===== src/rtl/alu_muldiv_seq.sv =====
// ---------------------------------------------------------------------------
// alu_muldiv_seq
//
// Multi-cycle 8x8 unsigned multiply / 8/8 unsigned divide sequencer. It owns
// the shared combinational 8-bit ALU while a command runs and steps it once
// per clock: ADD for shift-add multiply, SUB for restoring divide.
//
// Command side (valid/ready):
//   cmd_valid / cmd_ready   handshake; accepted only in IDLE
//   cmd_op                  0 = multiply, 1 = divide
//   cmd_a, cmd_b            multiplicand/multiplier or dividend/divisor
// Response side (valid/ready):
//   rsp_valid / rsp_ready   handshake; fields held until taken
//   rsp_hi                  product[15:8] or remainder
//   rsp_lo                  product[7:0]  or quotient
//   rsp_dz                  divide-by-zero flag
// ALU side:
//   alu_ina, alu_inb        operands (0 outside RUN)
//   alu_operation           opcode (OP_IDLE outside RUN)
//   alu_shamt               shift amount, always 0
//   alu_out, alu_cr         ALU result and carry / no-borrow flag
//
// Configuration macro:
//   MULDIV_ZERO_SKIP_EN     multiply with a zero operand completes on the
//                           accept edge instead of running 8 steps.
// ---------------------------------------------------------------------------
module alu_muldiv_seq #(
  parameter logic [3:0] OP_ADD  = 4'b0010,
  parameter logic [3:0] OP_SUB  = 4'b0110,
  parameter logic [3:0] OP_IDLE = 4'b0000
) (
  input  logic       clk,
  input  logic       rst,
  input  logic       cmd_valid,
  output logic       cmd_ready,
  input  logic       cmd_op,
  input  logic [7:0] cmd_a,
  input  logic [7:0] cmd_b,
  output logic       rsp_valid,
  input  logic       rsp_ready,
  output logic [7:0] rsp_hi,
  output logic [7:0] rsp_lo,
  output logic       rsp_dz,
  output logic [7:0] alu_ina,
  output logic [7:0] alu_inb,
  output logic [3:0] alu_operation,
  output logic [4:0] alu_shamt,
  input  logic [7:0] alu_out,
  input  logic       alu_cr
);

  typedef enum logic [1:0] {
    S_IDLE = 2'd0,
    S_RUN  = 2'd1,
    S_DONE = 2'd2
  } state_t;

  state_t     state_q, state_d;
  logic [2:0] cnt_q,   cnt_d;
  logic       op_q,    op_d;    // 0 = multiply, 1 = divide
  logic [7:0] acc_q,   acc_d;   // multiply accumulator / divide remainder
  logic [7:0] q_q,     q_d;     // multiplier shifting into product lo / quotient
  logic [7:0] m_q,     m_d;     // multiplicand / divisor
  logic       dz_q,    dz_d;

  // Divide working value: remainder shifted left with the next dividend bit.
  logic [7:0] div_shift;
  logic       take;

  assign div_shift = {acc_q[6:0], q_q[7]};

  // -------------------------------------------------------------------------
  // State and datapath registers
  // -------------------------------------------------------------------------
  always_ff @(posedge clk or posedge rst) begin
    if (rst) begin
      state_q <= S_IDLE;
      cnt_q   <= '0;
      op_q    <= 1'b0;
      acc_q   <= '0;
      q_q     <= '0;
      m_q     <= '0;
      dz_q    <= 1'b0;
    end else begin
      state_q <= state_d;
      cnt_q   <= cnt_d;
      op_q    <= op_d;
      acc_q   <= acc_d;
      q_q     <= q_d;
      m_q     <= m_d;
      dz_q    <= dz_d;
    end
  end

  // -------------------------------------------------------------------------
  // Next-state, datapath step and ALU drive
  // -------------------------------------------------------------------------
  always_comb begin
    state_d       = state_q;
    cnt_d         = cnt_q;
    op_d          = op_q;
    acc_d         = acc_q;
    q_d           = q_q;
    m_d           = m_q;
    dz_d          = dz_q;
    take          = 1'b0;
    alu_operation = OP_IDLE;
    alu_ina       = '0;
    alu_inb       = '0;

    unique case (state_q)
      S_IDLE: begin
        if (cmd_valid) begin
          op_d  = cmd_op;
          cnt_d = '0;
          dz_d  = 1'b0;
          acc_d = '0;
          if (cmd_op) begin
            // Divide: q holds the dividend, m the divisor.
            q_d = cmd_a;
            m_d = cmd_b;
            if (cmd_b == 8'd0) begin
              // Divide-by-zero answers immediately: all-ones quotient,
              // dividend returned as remainder.
              dz_d    = 1'b1;
              acc_d   = cmd_a;
              q_d     = 8'hFF;
              state_d = S_DONE;
            end else begin
              state_d = S_RUN;
            end
          end else begin
            // Multiply: q holds the multiplier, m the multiplicand.
            q_d = cmd_b;
            m_d = cmd_a;
`ifdef MULDIV_ZERO_SKIP_EN
            if ((cmd_a == 8'd0) || (cmd_b == 8'd0)) begin
              q_d     = '0;
              state_d = S_DONE;
            end else begin
              state_d = S_RUN;
            end
`else
            state_d = S_RUN;
`endif
          end
        end
      end

      S_RUN: begin
        if (!op_q) begin
          // Shift-add: add the multiplicand when the current multiplier bit
          // is set, then shift {carry, sum, q} right by one. Product low
          // bits migrate into q as the multiplier bits drain out.
          alu_operation = OP_ADD;
          alu_ina       = acc_q;
          alu_inb       = q_q[0] ? m_q : '0;
          acc_d         = {alu_cr, alu_out[7:1]};
          q_d           = {alu_out[0], q_q[7:1]};
        end else begin
          // Restoring divide. When the old remainder's top bit is set the
          // shifted value is >= 256 > divisor, so subtraction always wins
          // and the 8-bit ALU result is the correct wrapped remainder.
          alu_operation = OP_SUB;
          alu_ina       = div_shift;
          alu_inb       = m_q;
          take          = acc_q[7] | alu_cr;
          acc_d         = take ? alu_out : div_shift;
          q_d           = {q_q[6:0], take};
        end
        cnt_d = cnt_q + 3'd1;
        if (cnt_q == 3'd7) begin
          state_d = S_DONE;
        end
      end

      S_DONE: begin
        if (rsp_ready) begin
          state_d = S_IDLE;
        end
      end

      default: begin
        state_d = S_IDLE;
      end
    endcase
  end

  // -------------------------------------------------------------------------
  // Handshake and response outputs
  // -------------------------------------------------------------------------
  // Gated with rst so the block never advertises readiness while held in reset.
  assign cmd_ready = (state_q == S_IDLE) && !rst;
  assign rsp_valid = (state_q == S_DONE);
  assign rsp_hi    = acc_q;
  assign rsp_lo    = q_q;
  assign rsp_dz    = dz_q;
  assign alu_shamt = '0;

endmodule


===== config.mk =====
export PLATFORM = ihp-sg13g2
export DESIGN_NAME = alu_muldiv_seq
export DESIGN_NICKNAME = d
export VERILOG_FILES = /design/src/rtl/alu_muldiv_seq.sv
export SDC_FILE = /design/constraint.sdc
export NUM_CORES = 1
export LEC_CHECK = 0
export BUFFER_PORTS_ARGS = -buffer_cell sg13g2_buf_2
export CORE_MARGIN = 20
export CORE_UTILIZATION = 54
export CTS_BUF_LIST = sg13g2_buf_8
export DETAILED_ROUTE_END_ITERATION = 12
export PLACE_DENSITY_LB_ADDON = 0.05
export SYNTH_ARGS = -nofsm -noshare
export SYNTH_HDL_FRONTEND = slang
export SYNTH_SLANG_ARGS = --single-unit

===== constraint.sdc =====
create_clock -name clk -period 1.25 [get_ports clk]
set_input_delay 0.3125 -clock clk [delete_from_list [all_inputs] [get_ports clk]]
set_output_delay 0.3125 -clock clk [all_outputs]
set_load 0.01 [all_outputs]

**After elaboration in Yosys (flattened, before gate mapping)**

Index checks and enable logic that the tools add are counted.

- Input bits: 30
- Flip-flop bits (word level): 31
- Output and inout port bits: 44

- Mux-type cells: 29
- Add/subtract/negate cells: 1
- Bitwise logic cells: 1
- Reduce and logical (&&, ||, !) cells: 8
- Eq/ne operators: 6

Operators by type and width:

| operator | number |
|---|---|
| $mux W8 | 15 |
| $pmux W8 S2 | 2 |
| $mux W2 | 5 |
| $mux W3 | 3 |
| $logic_not A8 Y1 | 1 |
| $pmux W2 S3 | 1 |
| $pmux W3 S2 | 1 |
| $ne A2 B2 Y1 const B | 2 |
| $reduce_and A2 Y1 | 2 |
| $add A3 B1 Y3 const B | 1 |
| $eq A3 B3 Y1 const B | 1 |
| $reduce_and A3 Y1 | 1 |
| $eq A2 B1 Y1 const B | 1 |
| $eq A2 B2 Y1 const B | 1 |
| $logic_not A2 Y1 | 1 |
| $mux W1 | 2 |
| $ne A2 B1 Y1 const B | 1 |
| $reduce_bool A2 Y1 | 1 |
| $logic_and A1 B1 Y1 | 1 |
| $logic_not A1 Y1 | 1 |
| $or A1 B1 Y1 | 1 |

**Longest topological paths before layout**

Gate-level depths: netlist of the first run.

- Depth in word-level cells: 5
- Depth in mapped cells: 6

**Worst setup path after synthesis of the first run**

No wires, ideal clock.

- Path type: register -> output
- Start: register state_q[1]
- End: output port alu_inb[0]
- Path buffers: 2
- Setup slack: 0.195 ns
- Cell stages (with the launch flop): 6
- Data arrival time: 0.743 ns
- Cells stage by stage: dfrbpq_1 -> nand2b_1 -> buf_2 -> buf_2 -> nor2_2 -> and2_1

- Word-level cells in the longest chain between the ends: 2

Ends and longest elaborated chain:

| element | RTL line | source |
|---|---|---|
| from (decl) | 58 | `state_t state_q, state_d;` |
| from (signal assigned) | 85 | `state_q <= state_d;` |
| $eq A2 B1 Y1 | 111 | `unique case (state_q)` |
| $mux W8 | 111 |  |
| to (decl) | 45 | `output logic [7:0] alu_inb,` |

No other way between the ends.

**Final worst setup path of the first run**

- Start: register op_q
- End: output port alu_ina[2]

- Word-level cells in the longest chain between the ends: 2

Ends and longest elaborated chain:

| element | RTL line | source |
|---|---|---|
| from (decl) | 60 | `logic op_q, op_d;` |
| from (signal assigned) | 87 | `op_q <= op_d;` |
| $mux W8 | 151 | `if (!op_q) begin` |
| $mux W8 | 111 |  |
| to (decl) | 44 | `output logic [7:0] alu_ina,` |

No other way between the ends.

==> summary.txt, run 1 <==
Routing
  – Detail Route Metal3 WL: 4.11 mm
  – Vias: 2133
  – DRC errors left: 0
  – TritonRoute pass-1 iters: 4
  – Initial DRC count: 116
  – Vias per Instance: 5.88
  – Metal2 WL: 4.76 mm
  – Routed wl Metal4: 270 um
  – Post-route ant nets: 0
  – Routed WL: 9.14 mm
  – Wire per inst: 25.2 um

Finish
  – Layout Nets: 394
  – Layout cell share with drive strength beyond 1: 0.267
  – Antenna Cells: 0
  – Synth-to-layout area growth: 24.2%
  – Layout Cells excl Fill: 363
  – Fin area: 4830 sq um

CTS
  – CTS buffer count: 9
  – CTS root buf: buf_8
  – H-tree Lvls: 3
  – CTS tree: built
  – Worst-skew pair later-pin latency: 0.17 ns
  – CTS Hold Bufs: 0
  – # clock sinks: 31
  – CTS Buffer Depth: 2
  – Reg clk slew, reported paths: 0.02 ns

Power
  – Static leakage: 0.150 uW
  – Peak supply drop: 8.24 mV
  – Power Dens Cells: 1100 nW/um^2
  – Overall Power: 5330 uW

Setup path
  – Top cell by count, worst path: buf_2
  – Crit Path Max Fanout: 8
  – CP max stage delay: 0.22 ns
  – Worst endpoint required time: 0.94 ns
  – Element type at the critical path end: output pin
  – CP startpoint kind: register
  – CP max-delay cell: dfrbpq_2
  – Critical path arrival: 0.88 ns
  – Critical setup path kind: reg2out
  – Crit-path cells: buf_8, buf_2, nand2b_1, a21oi_1, buf_2

STA
  – Fmax: 841 MHz
  – Max-fanout violation count: 0
  – Slew HR: 0.916
  – Setup_tns: 0 ns
  – Minimum clock period: 1.19 ns
  – Max-slew violation count: 0
  – Clock Skew: 0.00175 ns
  – # setup viols final: 0
  – RSZ-0062 raised after global routing: false
  – Worst-margin pin slew: 0.212 ns
  – Final hold vios: 0
  – Final period util: 0.952

Global routing
  – Vias in the first global route: 2194
  – Pin count of the biggest net entering global routing: 9
  – Initial antenna violation count: 0
  – GRT overflow: 0
  – GRT Total Usage: 0.0837
  – First-pass GRT wire length: 14.5 mm

Synthesis
  – Synth Cell Area: 3890 sq um
  – Avg Cell Area, Syn: 14.6 sq um
  – Sequential area share after synthesis: 0.390
  – Top cells by area, synth: dfrbpq_1 (39%), mux2_1 (9.8%), o21ai_1 (9.1%)
  – FF+latch count, synth: 31
  – Synth top area share: 0.390
  – Count leader, synth: o21ai_1
  – Synth Instances: 267
  – Post-synth top cells: o21ai_1 (39), dfrbpq_1 (31), nand2_1 (31)
  – Yosys warns: 1
  – Area leader, netlist: dfrbpq_1
  – Synth Flop Type: dfrbpq_1
  – Yosys cell types: 30

Die
  – Ports: 74
  – Die area: 15600 sq um
  – Core box area: 6710 sq um
  – Tapcells: 0
  – # rows: 21
  – Die width: 125 um
  – Die Ht: 125 um
  – Initial core utilization: 0.580

Placed design
  – Port-buffer cells: 66
  – GP Congestion: 0.506
  – Placement Cell Area: 4600 sq um
  – DP Cell Count: 353
  – HPWL Detailed: 7.46 mm

Job
  – Max-cap violations: 0

Hold path
  – Hold crit path type: reg2reg

Outcome
  – Outcome: finished, final reports clean
[sequential cells by signal, indices dropped and copies added (netlist names)]
name	count
state_q	2
m_q	8
op_q	1
rsp_hi	8
rsp_dz	1
cnt_q	3
rsp_lo	8
[power by group]
group / switching, uW / internal, uW / total (uW)
Combinational: 1150 / 1060 / 2210
Sequential: 294 / 2010 / 2310
Clock: 280 / 529 / 809
[final timing paths]
kind	from	slack [ns]	depth (start not counted)	to
worst max register to register	state_q[0]	0.19	6	m_q[7]
worst min-delay path	m_q[5]	0.28	2	m_q[5]
min in group asynchronous	rst	0.50	2	cnt_q[0]
worst min register to register	m_q[5]	0.28	2	m_q[5]
worst max-delay path	op_q	0.06	5	alu_ina[2]
max in group asynchronous	rst	0.47	3	rsp_lo[6]
[layer usage]
layer	GRT usage	part of all wire
Metal5	0	0
Metal2	0.215	0.52
Metal3	0.131	0.45
Metal4	0	0.030
[logic make-up (layout without fill, tap and decap cells)]
| family | count (synthesis) | after routing | share of synthesized area |
|---|---|---|---|
| AND/OR/NAND/NOR | 107 | 107 | 0.249 |
| multiplexers | 21 | 21 | 0.0979 |
| flip-flops | 31 | 31 | 0.390 |
| other | 1 | 7 | 0.00186 |
| AO/OA/AOI/OAI | 72 | 72 | 0.179 |
| buffers and inverters | 35 | 125 | 0.0816 |
[cell usage in the layout (no fill, tap or decap)]
master | synthesis | final
nand2b_1 | 10 | 9
a21oi_1 | 24 | 24
and2_1 | 16 | 16
nand3_1 | 4 | 4
buf_2 | 9 | 72
nor3_1 | 11 | 11
dfrbpq_1 | 31 | 30
a221oi_1 | 6 | 6
nor2_1 | 12 | 12
mux2_1 | 21 | 21
inv_2 | 1 | 1
buf_1 | 14 | 31
nand2_1 | 31 | 31
inv_1 | 8 | 9
a21oi_2 | 1 | 1
and4_2 | 1 | 1
nor2_2 | 4 | 4
nor2b_1 | 6 | 6
nand3b_1 | 5 | 5
buf_4 | 1 | 1
o21ai_1 | 39 | 39
or2_1 | 1 | 1
dfrbpq_2 | 0 | 1
buf_8 | 1 | 11
nand4_1 | 2 | 2
tielo | 1 | 7
nor4_2 | 3 | 3
a22oi_1 | 1 | 1
nor2b_2 | 1 | 1
nand2b_2 | 0 | 1
a21o_1 | 1 | 1
[worst max-delay path: cells and delay by family (launching register included)]
kind	cells	cell delay (ns)
and+or+nand+nor	1	0.10
AOI/OAI and AO/OA	1	0.10
DFF	1	0.22
buffers and inverters	3	0.31
[per-stage QoR]
step | setup slack (ns) | util | hold WS (ns)
after floorplan | 0.193 | - | 0.262
after global placement | 0.0749 | 0.686 | 0.275
after detailed placement | 0.0484 | 0.686 | 0.276
after CTS | 0.00636 | 0.719 | 0.284
after global routing | 0.00493 | 0.721 | 0.308
final | 0.0603 | 0.721 | 0.281
[layout make-up]
| class | count | area, sq um |
|---|---|---|
| Tie cell | 7 | 50.8 |
| Inverter | 9 | 50.8 |
| Clock buffer | 9 | 212 |
| Fill cell | 331 | 1870 |
| Multi-Input combinational cell | 200 | 2050 |
| Clock inverter | 1 | 5.44 |
| Timing Repair Buffer | 106 | 940 |
| Sequential cell | 31 | 1520 |
[timing repair]
action	in CTS	in global routing
setup buffers	0	0
hold endpoints to repair	0	0
gates resized for setup	1	3
endpoints found under the setup margin	7	11
Note: power is estimated with default switching activity, not from simulation.
==> run 2, diff against run 1 <==
--- a/config.mk
+++ b/config.mk
@@ -10,7 +10,9 @@
 export CORE_UTILIZATION = 54
 export CTS_BUF_LIST = sg13g2_buf_8
 export DETAILED_ROUTE_END_ITERATION = 12
+export HOLD_SLACK_MARGIN = 0.08
 export PLACE_DENSITY_LB_ADDON = 0.05
+export SETUP_SLACK_MARGIN = 0.1
 export SYNTH_ARGS = -nofsm -noshare
 export SYNTH_HDL_FRONTEND = slang
 export SYNTH_SLANG_ARGS = --single-unit
==> run 2 against run 1 <==
Via count grew 2.2%; wire length grew 2.3%; first-iteration DRC count shrank 0.86%; critical endpoint unchanged.
==> summary.txt, run 2 (synthesis results as in run 1) <==
Die
  – Initial core utilization: 0.580 (unchanged)
  – Die Ht: 125 um (unchanged)
  – Tapcells: 0 (unchanged)
  – Die width: 125 um (unchanged)
  – Ports: 74 (unchanged)
  – Die area: 15600 sq um (unchanged)
  – Core box area: 6710 sq um (unchanged)
  – # rows: 21 (unchanged)

CTS
  – H-tree Lvls: 3 (unchanged)
  – CTS Buffer Depth: 2 (unchanged)
  – CTS buffer count: 9 (unchanged)
  – CTS root buf: buf_8 (unchanged)
  – CTS Hold Bufs: 0 (unchanged)
  – # clock sinks: 31 (unchanged)
  – CTS tree: built (unchanged)
  – Reg clk slew, reported paths: 0.02 ns (about the same)
  – Worst-skew pair later-pin latency: 0.17 ns (about the same)

Routing
  – Routed WL: 9.35 mm (was 9.14 mm)
  – Post-route ant nets: 0 (unchanged)
  – Vias: 2180 (was 2133)
  – Initial DRC count: 115 (was 116)
  – DRC errors left: 0 (unchanged)
  – Vias per Instance: 5.89 (was 5.88)
  – TritonRoute pass-1 iters: 4 (unchanged)
  – Wire per inst: 25.3 um (was 25.2 um)

STA
  – Worst-margin pin slew: 0.212 ns (about the same)
  – Max-fanout violation count: 0 (unchanged)
  – Final hold vios: 0 (unchanged)
  – Clock Skew: 0.00166 ns (was 0.00175 ns)
  – Fmax: 839 MHz (was 841 MHz)
  – Max-slew violation count: 0 (unchanged)
  – Minimum clock period: 1.19 ns (about the same)
  – RSZ-0062 raised after global routing: true (was false)
  – Slew HR: 0.916 (about the same)
  – Final worst slack: 0.0585 ns (was 0.0603 ns)
  – Final period util: 0.953 (was 0.952)
  – Setup_tns: 0 ns (unchanged)
  – # setup viols final: 0 (unchanged)
  – Worst hold slack: 0.281 ns (about the same)

Setup path
  – Worst endpoint required time: 0.94 ns (about the same)
  – Critical path arrival: 0.88 ns (about the same)
  – Element type at the critical path end: output pin (unchanged)
  – CP startpoint kind: register (unchanged)
  – Crit Path Max Fanout: 8 (unchanged)
  – Flop2flop setup slack: 0.17 ns (was 0.19 ns)
  – Critical setup path kind: reg2out (unchanged)

Outcome
  – Outcome: finished, final reports clean (unchanged)

Global routing
  – Initial antenna violation count: 0 (unchanged)
  – GRT overflow: 0 (unchanged)
  – First-pass GRT wire length: 14.8 mm (was 14.5 mm)
  – Vias in the first global route: 2216 (was 2194)
  – GRT Total Usage: 0.0850 (was 0.0837)
  – Pin count of the biggest net entering global routing: 9 (unchanged)

Power
  – Sw frac: 0.325 (was 0.323)
  – Power Dens Cells: 1110 nW/um^2 (was 1100 nW/um^2)
  – Seq pwr share: 0.414 (was 0.433)
  – Int Power: 3750 uW (was 3600 uW)
  – Combinational share of power: 0.440 (was 0.415)
  – Static leakage: 0.142 uW (was 0.150 uW)
  – Psw: 1800 uW (was 1720 uW)
  – Clk pwr share: 0.146 (was 0.152)
  – Peak supply drop: 8.15 mV (was 8.24 mV)

Hold path
  – Hold crit path type: reg2reg (unchanged)

Finish
  – Fin area: 4990 sq um (was 4830 sq um)
  – Layout Nets: 401 (was 394)
  – Layout cell share with drive strength beyond 1: 0.292 (was 0.267)
  – Commonest cells after routing, fill and taps aside: buf_2 (70), o21ai_1 (39), buf_1 (36), nand2_1 (30), dfrbpq_1 (30) (was buf_2 (72), o21ai_1 (39), nand2_1 (31), buf_1 (31), dfrbpq_1 (30))
  – Synth-to-layout area growth: 28.3% (was 24.2%)
  – Most common cell after layout, fill and taps aside: buf_2 (unchanged)
  – Antenna Cells: 0 (unchanged)

Job
  – Max-cap violations: 0 (unchanged)

Placed design
  – HPWL Detailed: 7.46 mm (unchanged)
  – Port-buffer cells: 66 (unchanged)
  – Placement Cell Area: 4600 sq um (unchanged)
  – Place WS: 0.0484 ns (unchanged)
  – GP Congestion: 0.506 (unchanged)
-- run 2: through the flow --
| stage | total power, uW | util | std cells |
|---|---|---|---|
| global route | 5890 | 0.745 | 370 |
| global placement | 4460 | 0.686 | 353 |
| detailed placement | 4510 | 0.686 | 353 |
| finish | 5550 | 0.745 | 370 |
| floorplan | 3610 | - | 273 |
| CTS | 5480 | 0.735 | 367 |
-- run 2: area by class of cell --
| class | count | area (sq um) |
|---|---|---|
| flip-flops and latches | 31 | 1520 |
| tie cells | 7 | 50.8 |
| fillers | 325 | 1710 |
| repair buffers | 113 | 1050 |
| clock buffers | 9 | 212 |
| multi-input cells | 200 | 2100 |
| inverters | 9 | 50.8 |
| clock inverters | 1 | 5.44 |
-- run 2: final timing paths --
path / start / endpoint / cells after the start
setup / recovery: state_q[1] / alu_ina[2] / 6
hold / removal: m_q[5] / m_q[5] / 2
setup reg to reg: state_q[1] / rsp_lo[7] / 8
hold reg to reg: m_q[5] / m_q[5] / 2
max in group asynchronous: rst / rsp_lo[6] / 3
min in group asynchronous: rst / cnt_q[0] / 2
-- run 2: power groups by stage --
| stage | Clock (uW) | Sequential, uW | Combinational [uW] |
|---|---|---|---|
| after global placement | 0 | 2300 | 2160 |
| final | 808 | 2300 | 2440 |
| after floorplan | 0 | 2280 | 1320 |
| after detailed placement | 0 | 2310 | 2200 |
| after global routing | 849 | 2340 | 2690 |
| after CTS | 814 | 2300 | 2370 |
-- run 2: routing by layer --
| layer | wire length, um | part of all wire | up-vias | global-route usage |
|---|---|---|---|---|
| Metal5 | 0 | 0 | - | 0 |
| Metal4 | 248 | 0.027 | 0 | 0 |
| Metal3 | 4120 | 0.44 | 41 | 0.131 |
| Metal2 | 4970 | 0.53 | 992 | 0.220 |
| Metal1 | - | - | 1147 | - |
-- run 2: timing repair --
action / in CTS / in global routing
gates resized for setup: 15 / 6
pin swaps: 8 / 5
setup endpoints to repair: 17 / 19
setup buffers: 4 / 3
-- run 2: critical path: stages, from the launching register on --
cell and delay (ns):
dfrbpq_1 0.17, nand2b_2 0.12, buf_1 0.09, buf_8 0.09, buf_8 0.09, a21oi_2 0.06, buf_2 0.10
==> run 3, diff against run 2 <==
--- a/config.mk
+++ b/config.mk
@@ -6,13 +6,14 @@
 export NUM_CORES = 1
 export LEC_CHECK = 0
 export BUFFER_PORTS_ARGS = -buffer_cell sg13g2_buf_2
+export CORE_ASPECT_RATIO = 1.75
 export CORE_MARGIN = 20
 export CORE_UTILIZATION = 54
 export CTS_BUF_LIST = sg13g2_buf_8
 export DETAILED_ROUTE_END_ITERATION = 12
 export HOLD_SLACK_MARGIN = 0.08
 export PLACE_DENSITY_LB_ADDON = 0.05
-export SETUP_SLACK_MARGIN = 0.1
+export SETUP_SLACK_MARGIN = 0.15
 export SYNTH_ARGS = -nofsm -noshare
 export SYNTH_HDL_FRONTEND = slang
 export SYNTH_SLANG_ARGS = --single-unit
==> run 3 against run 2 <==
Design area increased by 5.2%; setup slack gained 0.031 ns; sequential power is 2% higher; combinational power grew 10%; clock power rose by 0.5%; critical endpoint is now alu_inb[2].
==> summary.txt, run 3 (synthesis results as in run 1) <==
Power
  – Power Dens Cells: 1110 nW/um^2 (about the same)
  – Overall Power: 5850 uW (was 5550 uW)
  – Peak supply drop: 6.65 mV (was 8.15 mV)
  – Static leakage: 0.151 uW (was 0.142 uW)

STA
  – Final worst slack: 0.0894 ns (was 0.0585 ns)
  – Final hold vios: 0 (unchanged)
  – Slew HR: 0.918 (was 0.916)
  – RSZ-0062 raised after global routing: true (unchanged)
  – Max-slew violation count: 0 (unchanged)
  – Minimum clock period: 1.16 ns (was 1.19 ns)
  – # setup viols final: 0 (unchanged)
  – Max-fanout violation count: 0 (unchanged)
  – Fmax: 862 MHz (was 839 MHz)
  – Final period util: 0.929 (was 0.953)
  – Worst-margin pin slew: 0.205 ns (was 0.212 ns)
  – Clock Skew: 0.00261 ns (was 0.00166 ns)
  – Setup_tns: 0 ns (unchanged)

Die
  – Tapcells: 0 (unchanged)
  – Initial core utilization: 0.556 (was 0.580)
  – Die Ht: 152 um (was 125 um)
  – # rows: 29 (was 21)
  – Core box area: 7000 sq um (was 6710 sq um)
  – Die area: 15900 sq um (was 15600 sq um)
  – Die width: 104 um (was 125 um)
  – Ports: 74 (unchanged)

Finish
  – Layout cell share with drive strength beyond 1: 0.322 (was 0.292)
  – Finished Core Util: 0.751 (was 0.745)
  – Fin area: 5250 sq um (was 4990 sq um)
  – Synth-to-layout area growth: 35.0% (was 28.3%)
  – Antenna Cells: 0 (unchanged)
  – Most common cell after layout, fill and taps aside: buf_2 (unchanged)
  – Layout Nets: 410 (was 401)
  – Fill cell count: 329 (was 325)
  – Commonest cells after routing, fill and taps aside: buf_2 (73), o21ai_1 (39), buf_1 (31), dfrbpq_1 (30), nand2_1 (27) (was buf_2 (70), o21ai_1 (39), buf_1 (36), nand2_1 (30), dfrbpq_1 (30))

Setup path
  – Buf/Inv on CP: 3 (was 4)
  – Crit-path cells: nand2b_1, buf_4, nor2_2, buf_8, and2_1, buf_2 (was nand2b_2, buf_1, buf_8, buf_8, a21oi_2, buf_2)
  – CP startpoint kind: register (unchanged)
  – Element type at the critical path end: output pin (unchanged)
  – Crit Path Max Fanout: 8 (unchanged)
  – Critical path arrival: 0.85 ns (was 0.88 ns)
  – Critical setup path kind: reg2out (unchanged)
  – CP max stage delay: 0.17 ns (about the same)
  – CP max-delay cell: dfrbpq_1 (unchanged)
  – Worst endpoint required time: 0.94 ns (about the same)
  – Cell family with most CP delay: buffers and inverters (unchanged)

CTS
  – CTS buffer count: 9 (unchanged)
  – Reg clk slew, reported paths: 0.03 ns (was 0.02 ns)
  – CTS root buf: buf_8 (unchanged)
  – Worst-skew pair later-pin latency: 0.17 ns (about the same)
  – CTS Buffer Depth: 2 (unchanged)
  – CTS Hold Bufs: 0 (unchanged)
  – # clock sinks: 31 (unchanged)
  – CTS tree: built (unchanged)
  – H-tree Lvls: 3 (unchanged)

Job
  – Max-cap violations: 0 (unchanged)

Routing
  – Wire per inst: 25.5 um (was 25.3 um)
  – Initial DRC count: 137 (was 115)
  – Detail Route Metal3 WL: 3.76 mm (was 4.12 mm)
  – Routed wl Metal4: 364 um (was 248 um)
  – Post-route ant nets: 0 (unchanged)
  – Highest Signal Layer: Metal4 (unchanged)
  – Metal2 WL: 5.54 mm (was 4.97 mm)
  – TritonRoute pass-1 iters: 4 (unchanged)
  – Vias per Instance: 5.91 (was 5.89)
  – Routed WL: 9.67 mm (was 9.35 mm)
  – DRC errors left: 0 (unchanged)
  – Vias: 2241 (was 2180)

Placed design
  – Place WS: 0.0395 ns (was 0.0484 ns)
  – GP Congestion: 0.537 (was 0.506)
  – HPWL Detailed: 7.62 mm (was 7.46 mm)
  – Port-buffer cells: 66 (unchanged)
  – Placement Cell Area: 4640 sq um (was 4600 sq um)

Global routing
  – Vias in the first global route: 2183 (was 2216)
  – Pin count of the biggest net entering global routing: 9 (unchanged)
  – First-pass GRT wire length: 14.6 mm (was 14.8 mm)
  – GRT Total Usage: 0.0856 (was 0.0850)
  – Initial antenna violation count: 0 (unchanged)
  – GRT overflow: 0 (unchanged)

Outcome
  – Outcome: finished, final reports clean (unchanged)

Hold path
  – Hold crit path type: reg2reg (unchanged)
run 3: what timing repair did:
| action | CTS | global route |
|---|---|---|
| resized for setup | 13 | 20 |
| pin swaps | 3 | 6 |
| endpoints found under the setup margin | 18 | 38 |
| setup buffers | 6 | 14 |
| hold endpoints to repair | 0 | 0 |
run 3: path summary, 6_finish.rpt:
path | startpoint | to | slack (ns) | cells after the start
setup / recovery | state_q[1] | alu_inb[2] | 0.09 | 6
hold / removal | m_q[3] | m_q[3] | 0.28 | 2
setup reg to reg | op_q | rsp_lo[2] | 0.10 | 8
hold reg to reg | m_q[3] | m_q[3] | 0.28 | 2
max in group asynchronous | rst | rsp_lo[1] | 0.50 | 4
min in group asynchronous | rst | rsp_hi[0] | 0.52 | 2
run 3: report_power, final:
part / switching [uW] / internal [uW]
registers: 324 / 2020
clock network: 283 / 529
logic: 1260 / 1440
total: 1860 / 3980
run 3: area by class of cell:
cell class,count,area [sq um],area share
inverters,9,52.6,0.0100
clock inverters,1,5.44,0.00104
clock buffers,9,212,0.0404
tie cells,7,50.8,0.00967
flip-flops and latches,31,1520,0.289
repair buffers,122,1320,0.252
multi-input cells,200,2090,0.397
run 3: worst register-to-register path, stage by stage (launching register included):
cell and delay [ns]:
dfrbpq_2 0.24, buf_1 0.11, buf_1 0.07, buf_1 0.07, buf_1 0.07, buf_1 0.11
mux2_1 0.18, o21ai_1 0.11, o21ai_1 0.07
run 3: routing by layer:
layer,GRT usage,up-vias
Metal1,-,1168
Metal2,0.242,1004
Metal3,0.116,69
Metal4,0,0
Metal5,0,-
run 3: stage by stage:
stage | hold WS [ns] | cells
after floorplan | 0.262 | 273
after global placement | 0.272 | 349
after detailed placement | 0.277 | 349
after CTS | 0.285 | 365
after global routing | 0.299 | 379
final | 0.284 | 379
